File: src/rtl/regblock_arbiter.sv
// Round-robin arbiter sharing one indexed register block between requesters A and B,
// with a bounded lock for atomic sequences and 1-cycle-late read data routed back to the issuer.
module regblock_arbiter #(
  parameter int DATA_W   = 32,
  parameter int NUM_REGS = 2,
  parameter int MAX_LOCK = 8,
  localparam int IDX_W   = (NUM_REGS > 1) ? $clog2(NUM_REGS) : 1
) (
  input  logic              clk,
  input  logic              rst,
  input  logic              a_valid,
  output logic              a_ready,
  input  logic              a_we,
  input  logic              a_lock,
  input  logic [IDX_W-1:0]  a_idx,
  input  logic [DATA_W-1:0] a_wdata,
  output logic              a_rsp_valid,
  output logic [DATA_W-1:0] a_rsp_data,
  output logic              a_rsp_err,
  input  logic              b_valid,
  output logic              b_ready,
  input  logic              b_we,
  input  logic              b_lock,
  input  logic [IDX_W-1:0]  b_idx,
  input  logic [DATA_W-1:0] b_wdata,
  output logic              b_rsp_valid,
  output logic [DATA_W-1:0] b_rsp_data,
  output logic              b_rsp_err,
  output logic              rf_en,
  output logic [IDX_W-1:0]  rf_wr_index,
  output logic [DATA_W-1:0] rf_d,
  output logic [IDX_W-1:0]  rf_rd_index,
  input  logic [DATA_W-1:0] rf_q
);

  localparam logic [1:0] S_IDLE  = 2'd0;
  localparam logic [1:0] S_OWN_A = 2'd1;
  localparam logic [1:0] S_OWN_B = 2'd2;

  localparam int CNT_W  = $clog2(MAX_LOCK + 1);
  localparam int IDX_W1 = IDX_W + 1;
  localparam logic [IDX_W1-1:0] NUM_REGS_L = IDX_W1'(NUM_REGS);
  localparam logic [CNT_W-1:0]  MAX_LOCK_L = CNT_W'(MAX_LOCK);

  logic [1:0]        state;
  logic              rr_b;
  logic [CNT_W-1:0]  lock_cnt;
  logic [IDX_W-1:0]  rd_idx_q;

  logic              grant_a, grant_b;
  logic              acc_a, acc_b, acc, rd_acc, in_range, lock_expire;
  logic              sel_we, sel_lock;
  logic [IDX_W-1:0]  sel_idx;
  logic [DATA_W-1:0] sel_wdata;

  always_comb begin
    grant_a = 1'b0;
    grant_b = 1'b0;
    case (state)
      S_IDLE: begin
        if (a_valid && b_valid) begin
          grant_a = !rr_b;
          grant_b = rr_b;
        end else begin
          grant_a = a_valid;
          grant_b = b_valid;
        end
      end
      S_OWN_A: grant_a = a_valid;
      S_OWN_B: grant_b = b_valid;
      default: ;
    endcase
  end

  // Readiness is gated by reset so nothing is accepted while rst is low.
  assign a_ready = grant_a & rst;
  assign b_ready = grant_b & rst;
  assign acc_a   = a_valid & a_ready;
  assign acc_b   = b_valid & b_ready;
  assign acc     = acc_a | acc_b;

  assign sel_we    = acc_b ? b_we    : a_we;
  assign sel_lock  = acc_b ? b_lock  : a_lock;
  assign sel_idx   = acc_b ? b_idx   : a_idx;
  assign sel_wdata = acc_b ? b_wdata : a_wdata;

  assign in_range    = {1'b0, sel_idx} < NUM_REGS_L;
  assign rd_acc      = acc & !sel_we;
  assign lock_expire = (state != S_IDLE) && (lock_cnt == MAX_LOCK_L);

  assign rf_en       = acc & sel_we & in_range;
  assign rf_wr_index = sel_idx;
  assign rf_d        = sel_wdata;
  assign rf_rd_index = rd_acc ? sel_idx : rd_idx_q;

  // Out-of-range reads return zero; the block's output is never exposed for them.
  assign a_rsp_data = (a_rsp_valid && !a_rsp_err) ? rf_q : '0;
  assign b_rsp_data = (b_rsp_valid && !b_rsp_err) ? rf_q : '0;

  always_ff @(posedge clk or negedge rst) begin
    if (!rst) begin
      state       <= S_IDLE;
      rr_b        <= 1'b0;
      lock_cnt    <= '0;
      rd_idx_q    <= '0;
      a_rsp_valid <= 1'b0;
      a_rsp_err   <= 1'b0;
      b_rsp_valid <= 1'b0;
      b_rsp_err   <= 1'b0;
    end else begin
      a_rsp_valid <= acc_a & !sel_we;
      a_rsp_err   <= acc_a & !in_range;
      b_rsp_valid <= acc_b & !sel_we;
      b_rsp_err   <= acc_b & !in_range;
      if (rd_acc) rd_idx_q <= sel_idx;
      if (acc) rr_b <= acc_a;
      case (state)
        S_IDLE: begin
          if (acc && sel_lock) begin
            state    <= acc_a ? S_OWN_A : S_OWN_B;
            lock_cnt <= CNT_W'(1);
          end
        end
        S_OWN_A, S_OWN_B: begin
          // Forced release wins over the owner's lock bit and hands priority to the other side.
          if (lock_expire) begin
            state    <= S_IDLE;
            lock_cnt <= '0;
            rr_b     <= (state == S_OWN_A);
          end else if (acc && !sel_lock) begin
            state    <= S_IDLE;
            lock_cnt <= '0;
          end else begin
            lock_cnt <= lock_cnt + 1'b1;
          end
        end
        default: begin
          state    <= S_IDLE;
          lock_cnt <= '0;
        end
      endcase
    end
  end

endmodule

File: config.mk
export PLATFORM = ihp-sg13g2
export DESIGN_NAME = regblock_arbiter
export DESIGN_NICKNAME = d
export VERILOG_FILES = /design/src/rtl/regblock_arbiter.sv
export SDC_FILE = /design/constraint.sdc
export NUM_CORES = 1
export LEC_CHECK = 0
export BUFFER_PORTS_ARGS = -buffer_cell sg13g2_buf_2
export CORE_ASPECT_RATIO = 0.6
export CORE_MARGIN = 24
export CORE_UTILIZATION = 30
export DETAILED_ROUTE_END_ITERATION = 7
export HOLD_SLACK_MARGIN = 0.02
export PLACE_DENSITY = 0.75
export SLEW_MARGIN = 20
export SYNTH_ARGS = -nofsm -noshare
export SYNTH_HDL_FRONTEND = slang
export SYNTH_SLANG_ARGS = --single-unit
File: constraint.sdc
create_clock -name clk -period 1.42 [get_ports clk]
set_input_delay 0.071 -clock clk [delete_from_list [all_inputs] [get_ports clk]]
set_output_delay 0.071 -clock clk [all_outputs]
set_load 0.1 [all_outputs]
==> out/results.env, run 1 <==
CRIT_TYPE='reg2out'
TIMING.CRITICAL_PATH.REQUIRED_PS=1350
NWELLTAPS=0
DETAILEDPLACEMENTHPWL_MM=11.7
SYN-INSTANCE-COUNT=179
RUN_STATUS='finished, final reports clean'
WORSTSETUPENDPOINTTYPE='primary output'
CTS_BUFS_INSERTED=3
NUMPORTBUFFERS=208
WORST_PATH_LARGEST_CELL_DELAY_PS=240
REGAREA_SQ_UM=492
WORST_SKEW_PAIR_LATER_PIN_LATENCY_PS=170
ROUTE.METAL3.WL_MM=6.62
DRV_CAP=0
SYNTH.TOP_CELLS.BY_AREA='sg13g2_mux2_1 26%, sg13g2_and2_1 25%, sg13g2_dfrbpq_1 21%'
GRT_REMAINING_OVERFLOW=0
REGTOREGSETUPSLACK_PS=150
SETUP_VIOLATIONS=0
AREA_USED_BY_MULTI_INPUT_COMBINATIONAL_LOGIC_SQ_UM=1720
VIA_COUNT_OF_THE_ROUTED_DESIGN=2021
ANTENNA_LEFT=0
DP_CELLS=390
SYN-MEAN-INSTANCE-AREA_SQ_UM=13.1
CRITICAL_PATH.SLOWEST_CELL='sg13g2_dfrbpq_1'
GRT_PASS1_VIAS=2099
CP.BUFFERS_INVERTERS=1
DRC=0
POSTSYNTHREGISTERBITS=10
SYNTH.CELL_AREA_SQ_UM=2350
SYNTH_LARGEST_AREA_CELL='sg13g2_mux2_1'
FANOUT_VIOLATIONS=0
CLOCK_TREE_FROM_TRITONCTS='built'
GLOBAL_ROUTE_USAGE_OVER_ALL_LAYERS=0.0868
ROOT_BUFFER='sg13g2_buf_4'
TIMING.FMAX_GHz=0.732
DRIVE_GT1_FRAC=0.586
FILL_CELLS=337
DIE-AREA_SQ_UM=18900
FP.DIEH_MICRONS=117
DRT-INITIAL-DRC-COUNT=88
CRIT_CHAIN='nor2b_2 > a21o_2 > mux2_2 > nor2_1 > mux2_2 > buf_16'
CRITPATHMOSTFREQUENTCELL='sg13g2_mux2_2'
ROUTE.METAL4.WL_MICRONS=141
AREA_DELTA_SYNTH_FINAL_PCT=121
GRT_PASS1_WL_MM=17.5
FIN_CRIT_PS=1370
STARTING_UTILIZATION_OF_THE_CORE_AREA=0.320
CLOCK-SINKS=10
MAX_SLEW.WORST_PIN.SLEW_PS=371
CP.ARRIVAL_PS=1290
YOSYSSEQAREASHARE=0.208
ANTENNA_CELLS_INSERTED=0
CRITPATHTOPFAMILY='multiplexers'
CTSLONGESTPATHBUFFERS=2
CRIT_PATH_START_KIND='flip-flop'
TIMING.CRITICAL_PATH.FANOUT_MAX=7
GRT_ANTENNA_BEFORE_REPAIR=0
DRT-VIAS-PER-INSTANCE=5.10
YOSYSWARNINGS=1
ROW_COUNT=17
FIN_CRIT_SH=0.962
DETAILEDROUTE.FIRSTPASSITERATIONCOUNT=4
P_LEAK_nW=201
DESIGN.CORE.AREA_SQ_UM=7340
DRT-WIRELENGTH-PER-CELL_MICRONS=33.3
OVERALL_ROUTED_NET_LENGTH_MM=13.2
DRV_SLEW=0
HOLD_CLASS='in2reg'
FINALNETCOUNT=504
NUMBER_OF_HOLD_VIOLATIONS_IN_THE_FINAL_REPORT=0
YOSYS.CELL_TYPES.COUNT=27
TIMING.MAX_SLEW.REL_SLACK=0.852
POWER_DENSITY_nW_PER_UM2=563
CLK_PIN_SLEW_PS=40
GRT_START_MAX_NET_PINS=9
PEAK_SUPPLY_DROP_mV=5.15
FINISH.CELL_COUNT_WITHOUT_FILLERS=396
METAL2_LENGTH_MM=6.43
POST-LAYOUT-TOTAL-POWER_mW=2.93
NUMBER_OF_TOP_LEVEL_PINS=211
DIE_WIDTH_MICRONS=162
SYNTH_TOP_AREA_FRAC=0.262
ROUTABILITYCONGESTION=0.674
CLOCK_TREE.HTREE_LEVEL_COUNT=1
CLOCK_SKEW_PS=3.91
==> tightest hold or removal path, stage by stage <==
cell           delay (ps)
sg13g2_buf_2           50
sg13g2_mux2_2         100
sg13g2_nor2_1          30
==> Yosys cell counts <==
library cell,instances
sg13g2_and2_1,64
sg13g2_mux2_1,34
sg13g2_buf_1,10
sg13g2_dfrbpq_1,10
sg13g2_inv_1,6
sg13g2_nand2_1,6
sg13g2_o21ai_1,6
sg13g2_nand2b_1,5
sg13g2_nor2_1,4
sg13g2_a21o_1,3
sg13g2_a21oi_1,3
sg13g2_buf_2,3
sg13g2_nand3b_1,3
sg13g2_nand4_1,3
sg13g2_nor2b_1,3
sg13g2_a221oi_1,2
sg13g2_nor4_1,2
sg13g2_or2_1,2
sg13g2_xnor2_1,2
sg13g2_and3_1,1
sg13g2_buf_4,1
sg13g2_inv_4,1
sg13g2_mux2_2,1
sg13g2_nand3_1,1
sg13g2_or2_2,1
sg13g2_or3_1,1
sg13g2_tielo,1
==> report_power, final <==
group	switching, mW	internal [mW]
Sequential	0.0763	0.526
Combinational	1.35	0.833
Clock	0.0614	0.0775
==> state kept, by name, indices dropped and copies added, names as in the netlist <==
register	count
a_rsp_valid	1
b_rsp_valid	1
lock_cnt	4
rd_idx_q	1
rr_b	1
state	2
==> area by class of cell <==
cell class | count | area share
clock buffers | 3 | 0.00838
multi-input cells | 147 | 0.331
repair buffers | 227 | 0.554
flip-flops and latches | 10 | 0.0946
inverters | 7 | 0.00838
tie cells | 2 | 0.00279
==> worst paths after layout <==
kind                                          from                      end  cells past startpoint
setup / recovery              state[1]$_DFFE_PN0P_              rf_rd_index                      6
hold / removal                                a_we    a_rsp_valid$_DFF_PN0_                      3
setup reg to reg              state[0]$_DFFE_PN0P_     state[1]$_DFFE_PN0P_                      6
hold reg to reg            lock_cnt[3]$_DFFE_PN0P_  lock_cnt[3]$_DFFE_PN0P_                      2
max in group asynchronous                      rst  lock_cnt[1]$_DFFE_PN0P_                      3
min in group asynchronous                      rst     state[0]$_DFFE_PN0P_                      2
==> repair_timing <==
| action | CTS | global route |
|---|---|---|
| setup buffers | 0 | 2 |
| endpoints found under the setup margin | 27 | 28 |
| resized for setup | 7 | 19 |
| endpoints found under the hold margin | 0 | 1 |
| hold buffers | 0 | 1 |
==> routing by layer <==
layer,share of wire,vias up,track usage
Metal4,0.011,2,0
Metal3,0.50,38,0.156
Metal1,-,1028,-
Metal2,0.49,953,0.195
Metal5,0.00061,-,0
==> kinds of logic (layout without fill, tap and decap cells) <==
group | after synthesis | in the layout | synth area share
AOI/OAI and AO/OA | 14 | 14 | 0.0633
xor gates and xnor gates | 2 | 2 | 0.0123
buffers and inverters | 21 | 237 | 0.0671
DFF | 10 | 10 | 0.208
muxes | 35 | 35 | 0.271
other | 1 | 2 | 0.00309
and+or+nand+nor | 96 | 96 | 0.375
==> stage by stage <==
stage	instance area [sq um]	hold slack [ps]	util	setup WS (ps)	setup TNS, ps
after floorplan	2370	127	-	23.0	0
after global placement	5020	201	0.684	154	0
after detailed placement	5020	203	0.684	137	0
after CTS	5090	21.8	0.693	2.09	0
after global routing	5200	120	0.708	-8.62	-8.62
final	5200	124	0.708	54.3	0
==> cell usage in the layout, fill, tap and decap left out, drive strengths merged <==
| cell type | netlist | routed |
|---|---|---|
| o21ai | 6 | 6 |
| nor4 | 2 | 2 |
| xnor2 | 2 | 2 |
| buf | 14 | 229 |
| nand3b | 3 | 3 |
| nand2b | 5 | 5 |
| or2 | 3 | 3 |
| nor2 | 4 | 4 |
| inv | 7 | 7 |
| and2 | 64 | 64 |
| dlygate4sd3 | 0 | 1 |
| and3 | 1 | 1 |
| a21o | 3 | 3 |
| a221oi | 2 | 2 |
| tielo | 1 | 2 |
| nand3 | 1 | 1 |
| dfrbpq | 10 | 10 |
| nand4 | 3 | 3 |
| or3 | 1 | 1 |
| nor2b | 3 | 3 |
| mux2 | 35 | 35 |
| a21oi | 3 | 3 |
| nand2 | 6 | 6 |
(Power assumes the default switching activity.)
==> run 2, diff against run 1 <==
Settings changed: REMOVE_ABC_BUFFERS set to 1.
==> run 2 against run 1 <==
Net effect: cell count increased by 1.0%; clock skew increased by 0.51 ps; count of clock-buffer cells in the layout is the same; sequential share of layout area shrank 0.84 points; largest cell class unchanged.
==> out/results.env, run 2 (synthesis results as in run 1) <==
FIN_WORST_HOLD_SLACK_PS=37.0  # was 124 ps
FINAL_CORE_UTIL=0.777  # was 0.708
NUMPORTBUFFERS=208  # unchanged
TIMING.MAX_SLEW.REL_SLACK=0.847  # was 0.852
FILL_CELLS=314  # was 337
STARTING_UTILIZATION_OF_THE_CORE_AREA=0.320  # unchanged
P_LEAK_nW=183  # was 201 nW
POWER.SHARE.SEQUENTIAL=0.189  # was 0.206
WORSTSETUPENDPOINTTYPE='primary output'  # unchanged
NUMBER_OF_TOP_LEVEL_PINS=211  # unchanged
HOLD_CLASS='in2reg'  # unchanged
ROUTABILITYCONGESTION=0.688  # was 0.674
LAYOUT_TOP_REGISTERS='lock_cnt (4), state (2)'  # unchanged
INTPOWER_mW=1.62  # was 1.44 mW
SETUP_VIOLATIONS=0  # unchanged
OVERALL_ROUTED_NET_LENGTH_MM=14.3  # was 13.2 mm
WORSTREG2REGSTART='state[0]$_DFFE_PN0P_'  # unchanged
GRT_ANTENNA_BEFORE_REPAIR=0  # unchanged
POST-LAYOUT-TOTAL-POWER_mW=3.16  # was 2.93 mW
DRIVE_GT1_FRAC=0.580  # was 0.586
CLOCK_SKEW_PS=4.42  # was 3.91 ps
FF2FF_PATH_DEPTH=5  # was 6
REGTOREGENDPOINT='state[1]$_DFFE_PN0P_'  # unchanged
DRT-WIRELENGTH-PER-CELL_MICRONS=35.8  # was 33.3 microns
GRT_START_MAX_NET_PINS=9  # unchanged
REGAREA_SQ_UM=492  # unchanged
NUMBER_OF_HOLD_VIOLATIONS_IN_THE_FINAL_REPORT=0  # unchanged
ANTENNA_LEFT=0  # unchanged
CP-STARTPOINT='state[0]$_DFFE_PN0P_'  # was state[1]$_DFFE_PN0P_
DRV_CAP=0  # unchanged
DETAILEDROUTE.FIRSTPASSITERATIONCOUNT=4  # unchanged
MOST_COMMON_LIBRARY_CELL_IN_THE_LAYOUT_IGNORING_FILL_AND_TAPS='sg13g2_buf_2'  # unchanged
ROUTE.METAL3.WL_MM=5.78  # was 6.62 mm
MAX_SLEW.WORST_PIN.SLEW_PS=385  # was 371 ps
TIMING.FINAL.WS_SETUP_PS=54.6  # was 54.3 ps
TIMING.CRITICAL_PATH.REQUIRED_PS=1350  # about the same
DIE_WIDTH_MICRONS=162  # unchanged
WORSTHOLDSTART='b_we'  # was a_we
NWELLTAPS=0  # unchanged
TIMING.FMAX_GHz=0.732  # about the same
CLK_PIN_SLEW_PS=40  # about the same
FIN_CRIT_SH=0.962  # about the same
POWER_DENSITY_nW_PER_UM2=555  # was 563 nW/um^2
POWER.COMBINATIONAL.FRACTION=0.767  # was 0.747
CRIT_PATH_START_KIND='flip-flop'  # unchanged
GLOBAL_ROUTE_USAGE_OVER_ALL_LAYERS=0.0956  # was 0.0868
P_SWITCHING_mW=1.54  # was 1.49 mW
PEAK_SUPPLY_DROP_mV=5.93  # was 5.15 mV
HIGHEST-SIGNAL-LAYER='Metal5'  # unchanged
CRIT_CHAIN='nand3b_1 > a21o_2 > inv_4 > buf_8 > buf_1 > mux2_2 > buf_16'  # was nor2b_2 > a21o_2 > mux2_2 > nor2_1 > mux2_2 > buf_16
DRT-VIAS-PER-INSTANCE=5.15  # was 5.10
DRC=0  # unchanged
LARGEST_REGISTER_FFS=4  # unchanged
COMMONEST_CELLS_AFTER_ROUTING_FILL_AND_TAPS_ASIDE='174 x sg13g2_buf_2, 64 x sg13g2_and2_1, 36 x sg13g2_buf_16'  # was 181 x sg13g2_buf_2, 64 x sg13g2_and2_1, 26 x sg13g2_mux2_1
WORST_PATH_LARGEST_CELL_DELAY_PS=220  # was 240 ps
RUN_STATUS='finished, final reports clean'  # unchanged
DETAILEDPLACEMENTHPWL_MM=13.2  # was 11.7 mm
TIMING.CRITICAL_PATH.FANOUT_MAX=8  # was 7
GRT_REMAINING_OVERFLOW=0  # unchanged
WORST_SKEW_PAIR_LATER_PIN_LATENCY_PS=170  # about the same
CLOCK_TREE.HTREE_LEVEL_COUNT=1  # unchanged
FP.DIEH_MICRONS=117  # unchanged
SHARE_CLK_OF_TOTAL_POWER=0.044  # was 0.047
CRITICAL_PATH.SLOWEST_CELL='sg13g2_mux2_2'  # was sg13g2_dfrbpq_1
ROOT_BUFFER='sg13g2_buf_4'  # unchanged
POWER.SHARE.SWITCHING=0.487  # was 0.509
DRV_SLEW=0  # unchanged
ROW_COUNT=17  # unchanged
AREA_USED_BY_MULTI_INPUT_COMBINATIONAL_LOGIC_SQ_UM=1720  # unchanged
HOLD_BUFFERS=0  # unchanged
PRECTSSETUPSLACK_PS=147  # was 137 ps
REGMOSTFLOPS='lock_cnt'  # unchanged
SETUP_REPAIR_AFTER_GLOBAL_ROUTING_MISSED_ITS_MARGIN='true'
CP.ARRIVAL_PS=1290  # about the same
VIA_COUNT_OF_THE_ROUTED_DESIGN=2059  # was 2021
FINALNETCOUNT=508  # was 504
DIE-AREA_SQ_UM=18900  # unchanged
FANOUT_VIOLATIONS=0  # unchanged
AREA_DELTA_SYNTH_FINAL_PCT=143  # was 121%
CTS_BUFS_INSERTED=3  # unchanged
ANTENNA_CELLS_INSERTED=0  # unchanged
REGTOREGSETUPSLACK_PS=230  # was 150 ps
WORSTSETUPENDPOINT='rf_d[21]'  # was rf_rd_index
DESIGN.CORE.AREA_SQ_UM=7340  # unchanged
FIN_CRIT_PS=1370  # about the same
DRT-INITIAL-DRC-COUNT=106  # was 88
ROUTE.METAL4.WL_MICRONS=202  # was 141 microns
METAL2_LENGTH_MM=8.29  # was 6.43 mm
GRT_PASS1_WL_MM=19.1  # was 17.5 mm
CLOCK_TREE_FROM_TRITONCTS='built'  # unchanged
CRIT_TYPE='reg2out'  # unchanged
CLOCK-SINKS=10  # unchanged
GRT_PASS1_VIAS=2003  # was 2099
CTSLONGESTPATHBUFFERS=2  # unchanged
-- run 2: cell types whose count changed in the layout (fill, tap and decap cells not counted), moves of 3 or more --
cell           before  now
sg13g2_buf_4       14    4
sg13g2_buf_2      181  174
sg13g2_buf_1       12   19
sg13g2_buf_16      21   36
sg13g2_mux2_1      26   23
sg13g2_mux2_2       9   12
-- run 2: critical path, delay by kind of cell, from the launching register on --
family,cells,cell delay (ps)
buffers and inverters,4,380
and+or+nand+nor,1,120
muxes,1,220
AOI/OAI and AO/OA,1,190
DFF,1,200
-- run 2: cell type report --
cell class / instances / share of cell area
Clock buffer: 3 / 0.00764
Inverter: 7 / 0.00764
Multi-Input combinational cell: 147 / 0.302
Sequential cell: 10 / 0.0862
Tie cell: 2 / 0.00255
Timing Repair Buffer: 231 / 0.594
-- run 2: power groups by stage --
| stage | Combinational [mW] | Sequential, mW | Clock [mW] |
|---|---|---|---|
| floorplan | 1.32 | 0.614 | 0 |
| finish | 2.43 | 0.598 | 0.138 |
| global route | 2.51 | 0.610 | 0.154 |
| detailed placement | 2.37 | 0.602 | 0 |
| CTS | 2.38 | 0.601 | 0.140 |
| global placement | 2.34 | 0.596 | 0 |
-- run 2: how the worst min path moves through the flow --
stage / to / cells past startpoint / slack [ps]
floorplan: b_rsp_valid$_DFF_PN0_ / 1 / 130
global placement: b_rsp_valid$_DFF_PN0_ / 2 / 210
detailed placement: b_rsp_valid$_DFF_PN0_ / 2 / 210
CTS: b_rsp_valid$_DFF_PN0_ / 2 / 30
global route: b_rsp_valid$_DFF_PN0_ / 2 / 30
finish: b_rsp_valid$_DFF_PN0_ / 2 / 40
-- run 2: metrics by stage --
stage / cell area (sq um) / std cells / TNS (ps)
after floorplan: 2240 / 166 / -831
after global placement: 5590 / 392 / 0
after detailed placement: 5590 / 392 / 0
after CTS: 5650 / 395 / 0
after global routing: 5700 / 400 / -288
final: 5700 / 400 / 0
-- run 2: what timing repair did --
action | 4_1_cts | 5_1_grt
resized for setup | 6 | 10
pin swaps | 0 | 0
gates cloned | 0 | 0
endpoints found under the setup margin | 23 | 15
setup buffers | 0 | 5
-- run 2: routing by layer --
layer,global-route usage,up-vias
Metal4,0.000709,4
Metal1,-,1036
Metal5,0,-
Metal2,0.255,980
Metal3,0.139,39
==> run 3, diff against run 2 <==
Settings changed: CORE_ASPECT_RATIO 0.6 to 1.1, CORE_UTILIZATION 30 to 25, PLACE_DENSITY 0.75 to not set, RECOVER_POWER set to 100.
==> run 3 against run 2 <==
Net effect: fmax grew 1.8%; sequential share of layout area grew 0.10 points; flip-flop and latch count is the same; die area grew 11%; sequential power up 0.8%; utilization down 15 points; worst setup slack improved by 24 ps; global-route usage is 1.6 points lower; wire length shrank 11%; final area down 0.83%; highest routed layer is now Metal4.
==> out/results.env, run 3 (synthesis results as in run 1) <==
COMMONEST_CELLS_AFTER_ROUTING_FILL_AND_TAPS_ASIDE='174 x sg13g2_buf_2, 64 x sg13g2_and2_1, 35 x sg13g2_buf_16'  # was 174 x sg13g2_buf_2, 64 x sg13g2_and2_1, 36 x sg13g2_buf_16
LARGEST_REGISTER_FFS=4  # unchanged
DRT-INITIAL-DRC-COUNT=108  # was 106
PEAK_SUPPLY_DROP_mV=5.13  # was 5.93 mV
POST-LAYOUT-TOTAL-POWER_mW=3.09  # was 3.16 mW
REGTOREGSETUPSLACK_PS=120  # was 230 ps
NUMBER_OF_HOLD_VIOLATIONS_IN_THE_FINAL_REPORT=0  # unchanged
DP_CELLS=391  # was 392
NWELLTAPS=0  # unchanged
ROW_COUNT=26  # was 17
GRT_PASS1_VIAS=2135  # was 2003
SETUP_REPAIR_AFTER_GLOBAL_ROUTING_MISSED_ITS_MARGIN='true'  # unchanged
CRITICAL_PATH.SLOWEST_CELL='sg13g2_dfrbpq_2'  # was sg13g2_mux2_2
HOLD_BUFFERS=0  # unchanged
FINISH.CELL_COUNT_WITHOUT_FILLERS=396  # was 400
FILL_CELLS=448  # was 314
GRT_ANTENNA_BEFORE_REPAIR=0  # unchanged
HOLD_CLASS='in2reg'  # unchanged
CLOCK_TREE_FROM_TRITONCTS='built'  # unchanged
DRIVE_GT1_FRAC=0.596  # was 0.580
CLOCK-SINKS=10  # unchanged
ROUTABILITYCONGESTION=0.649  # was 0.688
P_LEAK_nW=292  # was 183 nW
MOST_COMMON_LIBRARY_CELL_IN_THE_LAYOUT_IGNORING_FILL_AND_TAPS='sg13g2_buf_2'  # unchanged
WORST_PATH_LARGEST_CELL_DELAY_PS=220  # about the same
ROUTE.METAL3.WL_MM=7.53  # was 5.78 mm
GRT_PASS1_WL_MM=17.4  # was 19.1 mm
ANTENNA_CELLS_INSERTED=0  # unchanged
CLK_PIN_SLEW_PS=40  # about the same
FP.DIEH_MICRONS=150  # was 117 microns
POWER_DENSITY_nW_PER_UM2=547  # was 555 nW/um^2
FIN_WORST_HOLD_SLACK_PS=31.4  # was 37.0 ps
ROOT_BUFFER='sg13g2_buf_4'  # unchanged
DRV_CAP=0  # unchanged
ANTENNA_LEFT=0  # unchanged
CTSLONGESTPATHBUFFERS=2  # unchanged
REGAREA_SQ_UM=494  # was 492 sq um
DRT-WIRELENGTH-PER-CELL_MICRONS=32.3  # was 35.8 microns
USE_METAL3=0.159  # was 0.139
AREA_DELTA_SYNTH_FINAL_PCT=141  # was 143%
AREA_USED_BY_MULTI_INPUT_COMBINATIONAL_LOGIC_SQ_UM=1730  # was 1720 sq um
GLOBALROUTEMETAL2UTIL=0.156  # was 0.255
STARTING_UTILIZATION_OF_THE_CORE_AREA=0.260  # was 0.320
TIMING.FMAX_GHz=0.745  # was 0.732 GHz
DESIGN.CORE.AREA_SQ_UM=9060  # was 7340 sq um
CRIT_TYPE='reg2out'  # unchanged
DRT-VIAS-PER-INSTANCE=4.78  # was 5.15
CRITPATHTOPFAMILY='buffers and inverters'  # unchanged
RUN_STATUS='finished, final reports clean'  # unchanged
GRT_START_MAX_NET_PINS=9  # unchanged
TIMING.CRITICAL_PATH.FANOUT_MAX=8  # unchanged
DIE-AREA_SQ_UM=21000  # was 18900 sq um
WORSTSETUPENDPOINTTYPE='primary output'  # unchanged
USE_METAL4=0.000674  # was 0.000709
WORST_SKEW_PAIR_LATER_PIN_LATENCY_PS=160  # was 170 ps
NUMPORTBUFFERS=208  # unchanged
DETAILEDPLACEMENTHPWL_MM=11.9  # was 13.2 mm
CLOCK_SKEW_PS=2.72  # was 4.42 ps
FIN_CRIT_SH=0.945  # was 0.962
FANOUT_VIOLATIONS=0  # unchanged
CRIT_CHAIN='nand3b_1 > a21o_2 > inv_4 > buf_8 > buf_1 > mux2_2 > buf_16'  # unchanged
DIE_WIDTH_MICRONS=140  # was 162 microns
CRIT_PATH_START_KIND='flip-flop'  # unchanged
CLOCK_TREE.HTREE_LEVEL_COUNT=1  # unchanged
TIMING.CRITICAL_PATH.REQUIRED_PS=1350  # about the same
REGMOSTFLOPS='lock_cnt'  # unchanged
CP.BUFFERS_INVERTERS=4  # unchanged
ROUTE.METAL4.WL_MICRONS=138  # was 202 microns
FIN_CRIT_PS=1340  # was 1370 ps
DRC=0  # unchanged
SETUP_VIOLATIONS=0  # unchanged
CTS_BUFS_INSERTED=3  # unchanged
GRT_REMAINING_OVERFLOW=0  # unchanged
MAX_SLEW.WORST_PIN.SLEW_PS=405  # was 385 ps
NUMBER_OF_TOP_LEVEL_PINS=211  # unchanged
CP.ARRIVAL_PS=1270  # was 1290 ps
GLOBALROUTE.BUSIESTLAYER='Metal3'  # was Metal2
FINALNETCOUNT=504  # was 508
TIMING.MAX_SLEW.REL_SLACK=0.838  # was 0.847
LAYOUT_TOP_REGISTERS='lock_cnt (4), state (2)'  # unchanged
METAL2_LENGTH_MM=5.11  # was 8.29 mm
OVERALL_ROUTED_NET_LENGTH_MM=12.8  # was 14.3 mm
VIA_COUNT_OF_THE_ROUTED_DESIGN=1892  # was 2059
GLOBAL_ROUTE_USAGE_OVER_ALL_LAYERS=0.0795  # was 0.0956
DRV_SLEW=0  # unchanged
DETAILEDROUTE.FIRSTPASSITERATIONCOUNT=4  # unchanged
run 3: path summary, 6_finish.rpt:
| path | start | to | cells after the start |
|---|---|---|---|
| worst min register to register | lock_cnt[3]$_DFFE_PN0P_ | lock_cnt[3]$_DFFE_PN0P_ | 2 |
| worst max-delay path | state[0]$_DFFE_PN0P_ | rf_d[4] | 7 |
| min in group asynchronous | rst | rr_b$_DFF_PN0_ | 2 |
| worst min-delay path | b_we | b_rsp_valid$_DFF_PN0_ | 2 |
| max in group asynchronous | rst | lock_cnt[3]$_DFFE_PN0P_ | 3 |
| worst max register to register | state[0]$_DFFE_PN0P_ | state[1]$_DFFE_PN0P_ | 6 |
run 3: timing repair:
item | 4_1_cts | 5_1_grt
gates resized for setup | 6 | 16
setup buffers | 0 | 2
hold endpoints to repair | 0 | 0
endpoints found under the setup margin | 24 | 28
run 3: report_power, final:
group          switching [mW]  internal (mW)
clock                  0.0548         0.0773
combinational            1.36          0.995
sequential             0.0748          0.528
total                    1.49           1.60
run 3: final cells by class:
type                       count  area share
sequential                    10      0.0873
inverter                       7     0.00770
multi-input combinational    147       0.305
tie                            2     0.00257
timing repair buffer         227       0.590
clock buffer                   3     0.00770
run 3: worst reg2reg max path, delay by kind of cell, from the launching register on:
family	cells	stage delay, ps
DFF	1	220
AOI/OAI and AO/OA	3	570
buffers and inverters	1	80
and+or+nand+nor	2	310
run 3: per-layer routing:
layer / up-vias / share of wire
Metal5: - / 0
Metal4: 0 / 0.011
Metal3: 19 / 0.59
Metal2: 842 / 0.40
Metal1: 1031 / -
run 3: metrics by stage:
| stage | setup TNS [ps] | instance area (sq um) | setup WS (ps) | utilization |
|---|---|---|---|---|
| 2_1_floorplan | -831 | 2240 | -499 | - |
| 3_3_place_gp | 0 | 5540 | 148 | 0.612 |
| 3_5_place_dp | 0 | 5540 | 72.5 | 0.612 |
| 4_1_cts | 0 | 5600 | 0.0692 | 0.619 |
| 5_1_grt | 0 | 5660 | 0.0149 | 0.624 |
| 6_report | 0 | 5660 | 78.4 | 0.624 |
